File: src/rtl/wishbone_arbiter.sv
// wishbone_arbiter
//   Round-robin arbiter sharing one Wishbone slave port among NUM_MASTERS
//   masters. A master keeps the bus for its whole CYC tenure (bursts, STB
//   gaps included). A watchdog ends a strobe the slave never answers,
//   returning ERR to the owner for one cycle.
//
// Ports
//   clk_i, rst_i          clock (rising edge), async active-high reset
//   m_cyc_i/stb_i/we_i    per-master controls, one bit per master
//   m_addr_i/data_i/...   per-master packed buses, master k at slice k
//   m_data_o              read data, shared by all masters (= s_data_i)
//   m_ack_o/m_err_o       per-master responses, only the owner's bit moves
//   s_*_o                 slave-side request, muxed from the owner
//   s_data_i/ack_i/err_i  slave response
//   grant_o               registered one-hot grant
//   busy_o                bus is owned (state != IDLE)
module wishbone_arbiter #(
    parameter int NUM_MASTERS = 4,
    parameter int ADDR_WIDTH  = 32,
    parameter int DATA_WIDTH  = 32,
    parameter int SEL_WIDTH   = DATA_WIDTH / 8,
    parameter int TIMEOUT     = 16
) (
    input  logic                              clk_i,
    input  logic                              rst_i,
    input  logic [NUM_MASTERS-1:0]            m_cyc_i,
    input  logic [NUM_MASTERS-1:0]            m_stb_i,
    input  logic [NUM_MASTERS-1:0]            m_we_i,
    input  logic [NUM_MASTERS*ADDR_WIDTH-1:0] m_addr_i,
    input  logic [NUM_MASTERS*DATA_WIDTH-1:0] m_data_i,
    input  logic [NUM_MASTERS*SEL_WIDTH-1:0]  m_sel_i,
    input  logic [NUM_MASTERS*3-1:0]          m_cti_i,
    output logic [DATA_WIDTH-1:0]             m_data_o,
    output logic [NUM_MASTERS-1:0]            m_ack_o,
    output logic [NUM_MASTERS-1:0]            m_err_o,
    output logic                              s_cyc_o,
    output logic                              s_stb_o,
    output logic                              s_we_o,
    output logic [ADDR_WIDTH-1:0]             s_addr_o,
    output logic [DATA_WIDTH-1:0]             s_data_o,
    output logic [SEL_WIDTH-1:0]              s_sel_o,
    output logic [2:0]                        s_cti_o,
    input  logic [DATA_WIDTH-1:0]             s_data_i,
    input  logic                              s_ack_i,
    input  logic                              s_err_i,
    output logic [NUM_MASTERS-1:0]            grant_o,
    output logic                              busy_o
);

    localparam int OW = $clog2(NUM_MASTERS);
    localparam int WW = $clog2(TIMEOUT) + 1;
    localparam logic [WW-1:0] WD_LIM = WW'(TIMEOUT - 1);
    localparam logic [WW-1:0] WD_MAX = '1;

    typedef enum logic [1:0] {IDLE, OWN, TMO} state_t;

    state_t                   state_q, state_d;
    logic [OW-1:0]            owner_q, owner_d;
    logic [OW-1:0]            last_q, last_d;
    logic [NUM_MASTERS-1:0]   grant_q, grant_d;
    logic [WW-1:0]            wdog_q, wdog_d;
    logic [OW-1:0]            pick;

    // per-master views of the packed buses
    logic [NUM_MASTERS-1:0][ADDR_WIDTH-1:0] addr_a;
    logic [NUM_MASTERS-1:0][DATA_WIDTH-1:0] data_a;
    logic [NUM_MASTERS-1:0][SEL_WIDTH-1:0]  sel_a;
    logic [NUM_MASTERS-1:0][2:0]            cti_a;

    assign addr_a = m_addr_i;
    assign data_a = m_data_i;
    assign sel_a  = m_sel_i;
    assign cti_a  = m_cti_i;

    logic own_cyc, own_stb, own_st, wd_run;

    assign own_cyc = m_cyc_i[owner_q];
    assign own_stb = m_stb_i[owner_q];
    assign own_st  = (state_q == OWN);
    // strobe outstanding with no slave response this cycle
    assign wd_run  = own_st && own_cyc && own_stb && !s_ack_i && !s_err_i;

    // Round-robin pick: scan downward so the final overwrite is the
    // nearest requester above last_q (wrapping).
    always_comb begin
        int idx;
        idx  = 0;
        pick = last_q;
        for (int i = NUM_MASTERS; i >= 1; i--) begin
            idx = (int'(last_q) + i) % NUM_MASTERS;
            if (m_cyc_i[idx[OW-1:0]]) pick = idx[OW-1:0];
        end
    end

    always_ff @(posedge clk_i or posedge rst_i) begin
        if (rst_i) begin
            state_q <= IDLE;
            owner_q <= '0;
            last_q  <= OW'(NUM_MASTERS - 1);   // master 0 wins first
            grant_q <= '0;
            wdog_q  <= '0;
        end else begin
            state_q <= state_d;
            owner_q <= owner_d;
            last_q  <= last_d;
            grant_q <= grant_d;
            wdog_q  <= wdog_d;
        end
    end

    always_comb begin
        state_d = state_q;
        owner_d = owner_q;
        last_d  = last_q;
        grant_d = grant_q;
        wdog_d  = '0;
        unique case (state_q)
            IDLE: begin
                if (|m_cyc_i) begin
                    state_d       = OWN;
                    owner_d       = pick;
                    grant_d       = '0;
                    grant_d[pick] = 1'b1;
                end
            end
            OWN: begin
                if (!own_cyc) begin
                    state_d = IDLE;
                    grant_d = '0;
                    last_d  = owner_q;
                end else if (wd_run && wdog_q == WD_LIM) begin
                    // an ack on this same cycle would have cleared wd_run
                    state_d = TMO;
                end else if (wd_run) begin
                    wdog_d = (wdog_q == WD_MAX) ? wdog_q : wdog_q + 1'b1;
                end
            end
            TMO: begin
                if (own_cyc) begin
                    state_d = OWN;
                end else begin
                    state_d = IDLE;
                    grant_d = '0;
                    last_d  = owner_q;
                end
            end
            default: begin
                state_d = IDLE;
                grant_d = '0;
            end
        endcase
    end

    // Slave side follows the owner's live inputs only while in OWN, so a
    // CYC drop is visible the same cycle and TMO/IDLE drive a quiet bus.
    always_comb begin
        s_cyc_o  = 1'b0;
        s_stb_o  = 1'b0;
        s_we_o   = 1'b0;
        s_addr_o = '0;
        s_data_o = '0;
        s_sel_o  = '0;
        s_cti_o  = '0;
        if (own_st) begin
            s_cyc_o  = own_cyc;
            s_stb_o  = own_stb;
            s_we_o   = m_we_i[owner_q];
            s_addr_o = addr_a[owner_q];
            s_data_o = data_a[owner_q];
            s_sel_o  = sel_a[owner_q];
            s_cti_o  = cti_a[owner_q];
        end
    end

    for (genvar k = 0; k < NUM_MASTERS; k++) begin : g_resp
        assign m_ack_o[k] = own_st && grant_q[k] && s_ack_i;
        assign m_err_o[k] = grant_q[k] && ((own_st && s_err_i) || state_q == TMO);
    end

    assign m_data_o = s_data_i;
    assign grant_o  = grant_q;
    assign busy_o   = (state_q != IDLE);

endmodule

File: config.mk
export PLATFORM = ihp-sg13g2
export DESIGN_NAME = wishbone_arbiter
export DESIGN_NICKNAME = d
export VERILOG_FILES = /design/src/rtl/wishbone_arbiter.sv
export SDC_FILE = /design/constraint.sdc
export NUM_CORES = 1
export LEC_CHECK = 0
export BUFFER_PORTS_ARGS = -buffer_cell sg13g2_buf_4
export CAP_MARGIN = 20
export CORE_MARGIN = 20
export CORE_UTILIZATION = 35
export CTS_CLUSTER_DIAMETER = 50
export DETAILED_ROUTE_END_ITERATION = 12
export PLACE_DENSITY = 0.82
export SLEW_MARGIN = 20
export SYNTH_ARGS = -nofsm -noshare
export SYNTH_HDL_FRONTEND = slang
export SYNTH_SLANG_ARGS = --single-unit
File: constraint.sdc
create_clock -name clk_i -period 2.85 [get_ports clk_i]
set_input_delay 0.855 -clock clk_i [delete_from_list [all_inputs] [get_ports clk_i]]
set_output_delay 0.855 -clock clk_i [all_outputs]
set_load 0.02 [all_outputs]
# After elaboration in Yosys (flattened, before gate mapping)
# Cells that the tools add are included.
# word_totals
input_bits	332
register_bits	15
out_inout_bits	119
elab_cells	104
# classes
addsub	5
n_lt_le_gt_ge	7
bitwise	1
n_reduce_logical	30
eq_ne	8
n_mux	48
# op_table
cell	n
32-bit binary-select mux with 2-bit select	2
32-bit two-way mux	4
5-bit two-way mux	5
1-bit logical AND	19
2-bit by 3-bit < comparator with 1-bit output (second input constant)	6
4-bit two-way mux	4
1-bit binary-select mux with 2-bit select	7
2-bit two-way mux	7
1-bit two-way mux	12
4-bit binary-select mux with 2-bit select	1
4-bit one-hot mux with 2 select lines	1
2-bit AND reduction	4
3-bit binary-select mux with 2-bit select	1
3-bit two-way mux	2
2-bit one-hot mux with 3 select lines	1
5-bit by 1-bit adder with 5-bit output (second input constant)	1
5-bit by 4-bit == test with 1-bit output (second input constant)	1
5-bit == test (second input constant)	1
5-bit != test (second input constant)	1
2-bit by 1-bit adder with 2-bit output (second input constant)	2
2-bit adder (second input constant)	2
2-bit != test (second input constant)	2
4-bit OR reduction	1
3-bit by 2-bit != test with 1-bit output (second input constant)	1
10 further kinds	11

# Longest topological paths before layout
# Gate-level depths: netlist of the first run.
# depth
ltp_word	13
mapped_depth	7
ltp_nobuf	5

# Worst setup path before layout of the first run
# OpenSTA, ideal clock, no wires.
# synth_timing
path_type	input port to output port
startpoint	in m_cyc_i[3]
endpoint	out s_cyc_o
required_time_ns	1.995
slack_ns	0.752
arrival_ns	1.243
path_buffers	1
path_stages	3
cell_sequence	mux4_1 and2_1 buf_2
# synth_via
elab_chain_len	3
# synth_lines
element	line	source
start, declared	26	input logic [NUM_MASTERS-1:0] m_cyc_i,
1-bit binary-select mux with 2-bit select	77	assign own_cyc = m_cyc_i[owner_q];
1-bit two-way mux (implied by the code)	77	
1-bit two-way mux	164	if (own_st) begin
end, declared	36	output logic s_cyc_o,
# No other way between the ends. The select of a mux whose other input is x is not followed.

# Worst setup path after layout of the first run
# layout_timing
startpoint	reg owner_q[0]
endpoint	out s_data_o[3]
# layout_via
elab_chain_len	3
# layout_lines
element	line	source
start, declared	58	logic [OW-1:0] owner_q, owner_d;
start signal, assigned	104	owner_q <= owner_d;
32-bit binary-select mux with 2-bit select	169	s_data_o = data_a[owner_q];
32-bit two-way mux (implied by the code)	169	
32-bit two-way mux	164	
end, declared	40	output logic [DATA_WIDTH-1:0] s_data_o,
# No other way between the ends. The select of a mux whose other input is x is not followed.

==> metrics, run 1 <==
die height 165 µm; placer congestion estimate 0.682; clock power share 2.9%; Post-Syn Area 5440 µm²; Seq pwr share 10.5%; startpoint types flip-flop; clk slew on worst S/H paths 0.04 ns; status completed; port buffer count 386; tap cells 0; crit path max fanout 8; Fin Setup TNS 0 ns; max_cap viols 0; Worst Clk Skew 0.00400 ns; fraction of layout instances using a drive strength above 1 60.0%; Worst-Skew Late Latency 0.18 ns; sequential share of the synthesized area 13.5%; Mapped Cells 297; top_reg_cell synth dfrbpq_1; Avg Cell Area, Syn 18.3 µm²; vias in the first global route 4198; Die X-Extent 165 µm; FF+latch area 735 µm²; PwrDens 364 nW/µm²; reg-to-reg slack, setup 1.34 ns; GRT Max-Usage Layer Metal2; CP cell instances buf_8 > buf_4 > buf_1 > mux4_1 > and2_1 > buf_4; vias per cell 5.61; most common cell in the netlist and2_1; total wire length 27.9 mm; Tmin final 2.35 ns; Final Power 3980 µW; fin nets 1000; Synth area leader mux4_1; top cells by count, synth and2_1, mux4_1, buf_1; period utilisation layout 82.5%; RSZ-0062 raised after global routing false; YS warnings 1; number of H-tree levels 2; Worst Hold Class flip-flop to flip-flop; FF-to-FF path depth 5; actual slew at the worst max-slew pin 0.344 ns; WL/cell 41.8 µm; GR Util Metal4 0.272%; routing usage on Metal2 32.9%; first-pass GRT wire length 37.8 mm; CTS Hold Bufs 0; most used cell along the critical path buf_4; CTS root buf buf_4; grt Metal3 use 21.8%; number of buffers created by CTS 5; P_leak 0.394 µW; peak supply drop 0.00562 V; Final ANT Viol Nets 0; Residual DRC 0; diodes inserted 0; nature of the critical path endpoint output port; # IOs 451; initial antenna violation count 0; CP Data Required Time 2.00 ns; Detailed Place HPWL 25.9 mm; FF-to-FF Start owner_q[0]; WHS 0.303 ns; max-fanout violation count 0; vias post-DR 3739; Fmax 0.425 GHz; distinct cell type count after synthesis 27; cell-internal power 2470 µW; Slew HR 86.3%; Worst setup endpoint s_data_o[3]; FF+latch count, synth 15; Worst Path Arrival 1.50 ns; footprint of the multi-input gates 4130 µm²; Yosys top cell area share 51.8%; Area growth, synth to finish 101%; filler cell count 649; Critical-path top delay cell dfrbpq_1; final hold vios 0; Critical path origin owner_q[0]; Slew Limit Fails 0; CP Class flip-flop to output port; CTS Buffer Depth 2; Die ar. 27100 µm²; r2r endpoint grant_o[3]; Pre-Repair DR Iteration Count 4; Rows 32; total clock sinks 15; Switching Share 37.7%; power share of the combinational group 86.6%; CTS tree built; synthesized net count 629; gr ovfl total 0; largest net degree at the start of global routing 9; Sw Pwr 1500 µW; core area 15000 µm²; final setup vio count 0; CP peak stage delay 0.40 ns; Synth area leaders mux4_1, dfrbpq_1, and2_1; cts repair resizes 0; gr usage total 13.4%; Post CTS Setup Buffer Count 0; Initial Util 36.2%; DR iter-0 viols 166
==> registers in the layout, indices dropped and copies added, names as in the netlist <==
register  cells
grant_o       4
last_q        2
owner_q       2
state_q       2
wdog_q        5
==> power groups by stage <==
stage          logic, µW  registers (µW)  clock network, µW
2_1_floorplan       2200             397                  0
3_3_place_gp        3400             420                  0
3_5_place_dp        3450             423                  0
4_1_cts             3460             421                117
5_1_grt             3600             429                126
6_report            3440             419                114
==> worst min-delay path by stage <==
stage / startpoint / to / slack [ns] / cells past startpoint
after floorplan: wdog_q[4] / wdog_q[4] / 0.27 / 1
after CTS: wdog_q[2] / wdog_q[2] / 0.30 / 2
after global placement: wdog_q[2] / wdog_q[2] / 0.28 / 2
after detailed placement: wdog_q[2] / wdog_q[2] / 0.29 / 2
final: wdog_q[2] / wdog_q[2] / 0.30 / 2
after global routing: state_q[1] / state_q[1] / 0.32 / 2
==> stage by stage <==
step	utilization, %	area (µm²)	setup slack [ns]	instances
2_1_floorplan	-	5440	0.752	297
3_3_place_gp	72.1	10800	0.584	661
3_5_place_dp	72.1	10800	0.563	661
4_1_cts	72.6	10900	0.485	667
5_1_grt	72.6	10900	0.410	667
6_report	72.6	10900	0.497	667
==> kinds of logic (layout without fill, tap and decap cells) <==
logic type | count (synthesis) | count (layout) | share of synthesized area [%]
XOR/XNOR | 1 | 1 | 0.267
AND/OR/NAND/NOR | 119 | 119 | 19.7
multiplexers | 78 | 78 | 53.1
flip-flops | 15 | 15 | 13.5
buffers and inverters | 68 | 438 | 10.6
AO/OA/AOI/OAI | 16 | 16 | 2.80
==> cells in the final DEF, fill, tap and decap left out, drive strengths merged, types with 2 or more instances in the layout <==
cell type | netlist | final
dfrbpq | 15 | 15
a21oi | 10 | 10
inv | 7 | 8
nor3 | 6 | 6
nand4 | 2 | 2
mux4 | 74 | 74
o21ai | 4 | 4
and2 | 80 | 80
mux2 | 4 | 4
nand2b | 2 | 2
buf | 61 | 430
nor2b | 8 | 8
nand2 | 5 | 5
nor2 | 10 | 10
==> worst max-delay path: cells and delay by family, from the launching register on <==
| kind | cells | cell delay (ns) |
|---|---|---|
| mux | 1 | 0.25 |
| flops | 1 | 0.40 |
| simple gates | 1 | 0.08 |
| buf+inv | 4 | 0.58 |
==> routing by layer <==
metal,wire length [µm],share of wire (%),vias up
Metal1,-,-,1924
Metal2,14500,52,1740
Metal3,12900,46,75
Metal4,545,2.0,0
Metal5,0,0,-
==> layout make-up <==
class	instances	area share (%)
clock buffer	5	0.665
clock inverter	1	0.0499
multi-input combinational	214	37.9
inverter	7	0.349
timing repair buffer	425	54.4
sequential	15	6.73
No activity file was read; power rests on OpenSTA's default activity.
==> run 2: changes to the inputs <==
==> constraint.sdc (replaced) <==
create_clock -name clk_i -period 2.25 [get_ports clk_i]
set_input_delay 0.675 -clock clk_i [delete_from_list [all_inputs] [get_ports clk_i]]
set_output_delay 0.675 -clock clk_i [all_outputs]
set_load 0.02 [all_outputs]
==> metrics, run 2 (synthesized netlist as in run 1, its figures left out) <==
total wire length 28.7 mm (+2.8%); Worst Hold Class flip-flop to flip-flop; power share of the combinational group 87.4% (+0.8 points); DR iter-0 viols 177 (+6.6%); Pre-Repair DR Iteration Count 4 (unchanged); WL/cell 42.5 µm (+1.6%); status completed; Post CTS Setup Buffer Count 0 (unchanged); Worst Clk Skew 0.00627 ns (+0.00227 ns); Fmax 0.493 GHz; Worst Path Arrival 1.36 ns (-0.14 ns); Residual DRC 0 (unchanged); peak supply drop 0.0108 V (+92%); Initial Util 36.2% (unchanged); CTS Buffer Depth 2 (unchanged); gr ovfl total 0 (unchanged); cts repair resizes 0 (unchanged); P_leak 0.386 µW (-2.0%); largest register by flop count wdog_q; filler cell count 652 (+0.46%); number of H-tree levels 2 (unchanged); Critical-path top delay cell nor2b_2; startpoint types flip-flop; CTS root buf buf_4; FF-to-FF path depth 6 (+1); Detailed Place HPWL 26.6 mm (+2.9%); vias per cell 5.78 (+3.1%); # IOs 451 (unchanged); max-fanout violation count 0 (unchanged); CP Data Required Time 1.57 ns (-0.43 ns); crit path max fanout 8 (unchanged); tap cells 0 (unchanged); cell-internal power 3170 µW (+28%); actual slew at the worst max-slew pin 0.303 ns (-0.0411 ns); vias post-DR 3903 (+4.4%); largest net degree at the start of global routing 9 (unchanged); final hold vios 0 (unchanged); RSZ-0062 raised after global routing false; diodes inserted 0 (unchanged); CTS Hold Bufs 0 (unchanged); first-pass GRT wire length 38.9 mm (+2.8%); Worst-Skew Late Latency 0.18 ns (about the same); Die ar. 27100 µm² (unchanged); nature of the critical path endpoint output port; CTS tree built; setup slack after layout 0.220 ns (-0.278 ns); Slew Limit Fails 0 (unchanged); die height 165 µm (unchanged); Fin Setup TNS 0 ns (unchanged); CP cell instances nor2b_2 > buf_8 > buf_1 > buf_1 > and2_1 > buf_4; clk slew on worst S/H paths 0.04 ns (about the same); Die X-Extent 165 µm (unchanged); total clock sinks 15 (unchanged); CP Class flip-flop to output port; placer congestion estimate 0.699 (+2.5%); PwrDens 465 nW/µm² (+28%); Rows 32 (unchanged); initial antenna violation count 0 (unchanged); period utilisation layout 90.2%; Sw Pwr 1940 µW (+29%); pre-CTS setup slack 0.250 ns (-0.312 ns); gr usage total 13.8% (+0.38 points); most used cell along the critical path buf_1; Final ANT Viol Nets 0 (unchanged); fin nets 1008 (+0.80%); clock power share 2.8% (about the same); Seq pwr share 9.8% (-0.7 points); WHS Path Cells 1 (-1); vias in the first global route 4210 (+0.29%); max reg flops 5 (unchanged); core area 15000 µm² (unchanged); Switching Share 37.9% (+0.17 points); Tmin final 2.03 ns; Final Power 5110 µW (+29%); max_cap viols 0 (unchanged); port buffer count 386 (unchanged); WHS 0.303 ns (-0.000141 ns); CP peak stage delay 0.21 ns (-0.19 ns); most frequent cells in the layout buf_4, and2_1, mux4_1, buf_1, dfrbpq_1; number of buffers created by CTS 5 (unchanged); final setup vio count 0 (unchanged); Slew HR 87.9% (+1.6 points); Area growth, synth to finish 102%; commonest non-fill, non-tap cell in the layout buf_4; fraction of layout instances using a drive strength above 1 59.9% (-0.12 points)
==> run 2: final cells by class <==
cell class                      instances  area, µm²  area share [%]
Sequential cell                        15        735            6.68
Clock buffer                            5       72.6           0.660
Clock inverter                          1       5.44          0.0495
Timing Repair Buffer                  433       6010            54.7
Inverter                                7       38.1           0.346
Multi-Input combinational cell        214       4140            37.6
==> run 2: stage by stage <==
stage	cell area [µm²]	utilization [%]	cells
2_1_floorplan	5440	-	297
3_3_place_gp	10900	72.6	668
3_5_place_dp	10900	72.6	669
4_1_cts	11000	73.1	675
5_1_grt	11000	73.2	675
6_report	11000	73.2	675
==> run 2: critical path: cells and delay by family (launching register included) <==
kind          cells  cell delay (ns)
buf+inv           4             0.63
flops             1             0.20
simple gates      2             0.34
==> run 2: layer usage <==
metal   GRT usage (%)  routed length (µm)  up-vias
Metal1              -                   -     1938
Metal2           34.1               14900     1878
Metal3           22.3               13200       87
Metal4          0.221                 577        0
Metal5              0                   0        -
==> run 2: worst paths after layout <==
kind                            slack [ns]       start           to
worst min register to register        0.30   wdog_q[4]    wdog_q[4]
worst min-delay path                  0.30   wdog_q[4]    wdog_q[4]
worst max-delay path                  0.22  state_q[0]  s_data_o[1]
max in group asynchronous             1.10       rst_i   grant_o[2]
worst max register to register        0.72  owner_q[0]   grant_o[2]
min in group asynchronous             0.86       rst_i    wdog_q[4]
==> run 2: power by group through the flow <==
stage	sequential, µW	combinational, µW	clock [µW]
global placement	498	4390	0
global route	508	4670	159
finish	499	4470	145
detailed placement	503	4470	0
floorplan	503	2790	0
CTS	500	4470	146
==> run 3: changes to the inputs <==
--- a/config.mk
+++ b/config.mk
@@ -7,12 +7,12 @@
 export LEC_CHECK = 0
 export BUFFER_PORTS_ARGS = -buffer_cell sg13g2_buf_4
 export CAP_MARGIN = 20
-export CORE_MARGIN = 20
 export CORE_UTILIZATION = 35
 export CTS_CLUSTER_DIAMETER = 50
 export DETAILED_ROUTE_END_ITERATION = 12
 export PLACE_DENSITY = 0.82
-export SLEW_MARGIN = 20
+export RECOVER_POWER = 100
+export SLEW_MARGIN = 10
 export SYNTH_ARGS = -nofsm -noshare
 export SYNTH_HDL_FRONTEND = slang
 export SYNTH_SLANG_ARGS = --single-unit
==> metrics, run 3 (synthesized netlist as in run 1, its figures left out) <==
CTS Hold Bufs 0 (unchanged); nature of the critical path endpoint output port; final setup vio count 0 (unchanged); largest register by flop count wdog_q; max-fanout violation count 0 (unchanged); # IOs 451 (unchanged); CP Class flip-flop to output port; Slew Limit Fails 0 (unchanged); total wire length 26.6 mm (-7.3%); Slew HR 86.5% (-1.5 points); Pre-Repair DR Iteration Count 4 (unchanged); Die ar. 25500 µm² (-6.0%); FF+latch area 735 µm² (unchanged); clk slew on worst S/H paths 0.04 ns (about the same); vias in the first global route 4173 (-0.88%); number of H-tree levels 2 (unchanged); max_cap viols 0 (unchanged); clock power share 3.3% (+0.5 points); Sw Pwr 1850 µW (-4.7%); placer congestion estimate 0.696 (-0.41%); FF-to-FF Start owner_q[0]; Hold EP wdog_q[4]; largest net degree at the start of global routing 9 (unchanged); Worst Path Arrival 1.39 ns (+0.03 ns); Worst Hold Class flip-flop to flip-flop; peak supply drop 0.00970 V (-9.9%); Die X-Extent 160 µm (-3.0%); total clock sinks 15 (unchanged); Detailed Place HPWL 24.7 mm (-7.3%); Final Instance Area 10300 µm² (-6.0%); initial antenna violation count 0 (unchanged); FF-to-FF path depth 4 (-2); RSZ-0062 raised after global routing false; diodes inserted 0 (unchanged); vias post-DR 3773 (-3.3%); Fin Setup TNS 0 ns (unchanged); core area 15000 µm² (unchanged); startpoint types flip-flop; Worst Clk Skew 0.00315 ns (-0.00312 ns); WHS 0.305 ns (+0.00197 ns); WHS Path Cells 1 (unchanged); CP Data Required Time 1.57 ns (about the same); Area growth, synth to finish 90.0%; tap cells 0 (unchanged); Rows 32 (unchanged); Post-DP Area 10900 µm² (-0.65%); crit path max fanout 8 (unchanged); filler cell count 733 (+12%); CTS root buf buf_4; Switching Share 40.6% (+2.7 points); fraction of layout instances using a drive strength above 1 47.8% (-12 points); number of buffers created by CTS 5 (unchanged); first-pass GRT wire length 37.6 mm (-3.1%); CTS tree built; r2r endpoint grant_o[2]; PwrDens 440 nW/µm² (-5.3%); hold path startpoint wdog_q[4]; Initial Util 36.2% (unchanged); status completed; most frequent cells in the layout buf_4, buf_1, and2_1, mux4_1, dfrbpq_1; footprint of the multi-input gates 4130 µm² (-0.18%); cts repair resizes 0 (unchanged); Fmax 0.485 GHz (-1.5%); cell-internal power 2710 µW (-15%); Residual DRC 0 (unchanged); vias per cell 5.65 (-2.3%); commonest non-fill, non-tap cell in the layout buf_4; CTS Buffer Depth 2 (unchanged); P_leak 0.401 µW (+4.0%); Tmin final 2.06 ns (+0.0303 ns); die height 160 µm (-3.0%); power share of the combinational group 85.5% (-1.9 points); Worst-Skew Late Latency 0.18 ns (about the same); period utilisation layout 91.6% (+1.3 points); Seq pwr share 11.3% (+1.5 points); reg-to-reg slack, setup 0.93 ns (+0.21 ns); actual slew at the worst max-slew pin 0.339 ns (+0.0366 ns); port buffer count 386 (unchanged); final hold vios 0 (unchanged); Final ANT Viol Nets 0 (unchanged); gr usage total 13.7% (-0.10 points); WL/cell 39.8 µm (-6.3%); max reg flops 5 (unchanged); DR iter-0 viols 203 (+15%); Post CTS Setup Buffer Count 0 (unchanged); fin nets 1001 (-0.69%); gr ovfl total 0 (unchanged)
-- run 3: cell types whose count changed in the layout (fill, tap and decap cells not counted), sizes merged --
cell	delta
buf	-8
dlygate4sd2	+1
-- run 3: critical path, stage by stage (launching register included) --
cell and delay, ns:
dfrbpq_1 0.33, buf_8 0.16, buf_1 0.22, mux4_1 0.29, and2_1 0.09, buf_1 0.12
-- run 3: power by group through the flow --
stage / registers [µW] / logic (µW) / clock network, µW
2_1_floorplan: 503 / 2790 / 0
3_3_place_gp: 516 / 4300 / 0
3_5_place_dp: 517 / 4360 / 0
4_1_cts: 515 / 4370 / 150
5_1_grt: 522 / 4120 / 162
6_report: 514 / 3890 / 148
-- run 3: worst max path at each step --
| stage | start | to | cells past startpoint |
|---|---|---|---|
| final | owner_q[0] | s_data_o[18] | 5 |
| after global routing | owner_q[0] | s_addr_o[31] | 4 |
| after CTS | owner_q[0] | s_data_o[31] | 4 |
| after detailed placement | m_cyc_i[2] | s_cyc_o | 4 |
| after global placement | m_cyc_i[2] | s_cyc_o | 4 |
| after floorplan | m_cyc_i[3] | s_cyc_o | 3 |
-- run 3: layout make-up --
type	instances	area share [%]
Clock buffer	5	0.702
Clock inverter	1	0.0526
Inverter	7	0.368
Multi-Input combinational cell	214	39.9
Sequential cell	15	7.10
Timing Repair Buffer	426	51.9
-- run 3: layer usage --
layer,global-route usage (%),routed length (µm),part of all wire (%)
Metal5,0.425,222,0.83
Metal4,0.320,594,2.2
Metal3,21.7,12100,46
Metal2,33.8,13700,51
-- run 3: metrics by stage --
| step | utilization, % | instances | setup WS (ns) | total power, µW |
|---|---|---|---|---|
| 2_1_floorplan | - | 297 | 0.512 | 3300 |
| 3_3_place_gp | 72.2 | 662 | 0.347 | 4820 |
| 3_5_place_dp | 72.2 | 662 | 0.324 | 4880 |
| 4_1_cts | 72.7 | 668 | 0.210 | 5040 |
| 5_1_grt | 68.8 | 668 | 0.103 | 4800 |
| 6_report | 68.8 | 668 | 0.190 | 4550 |
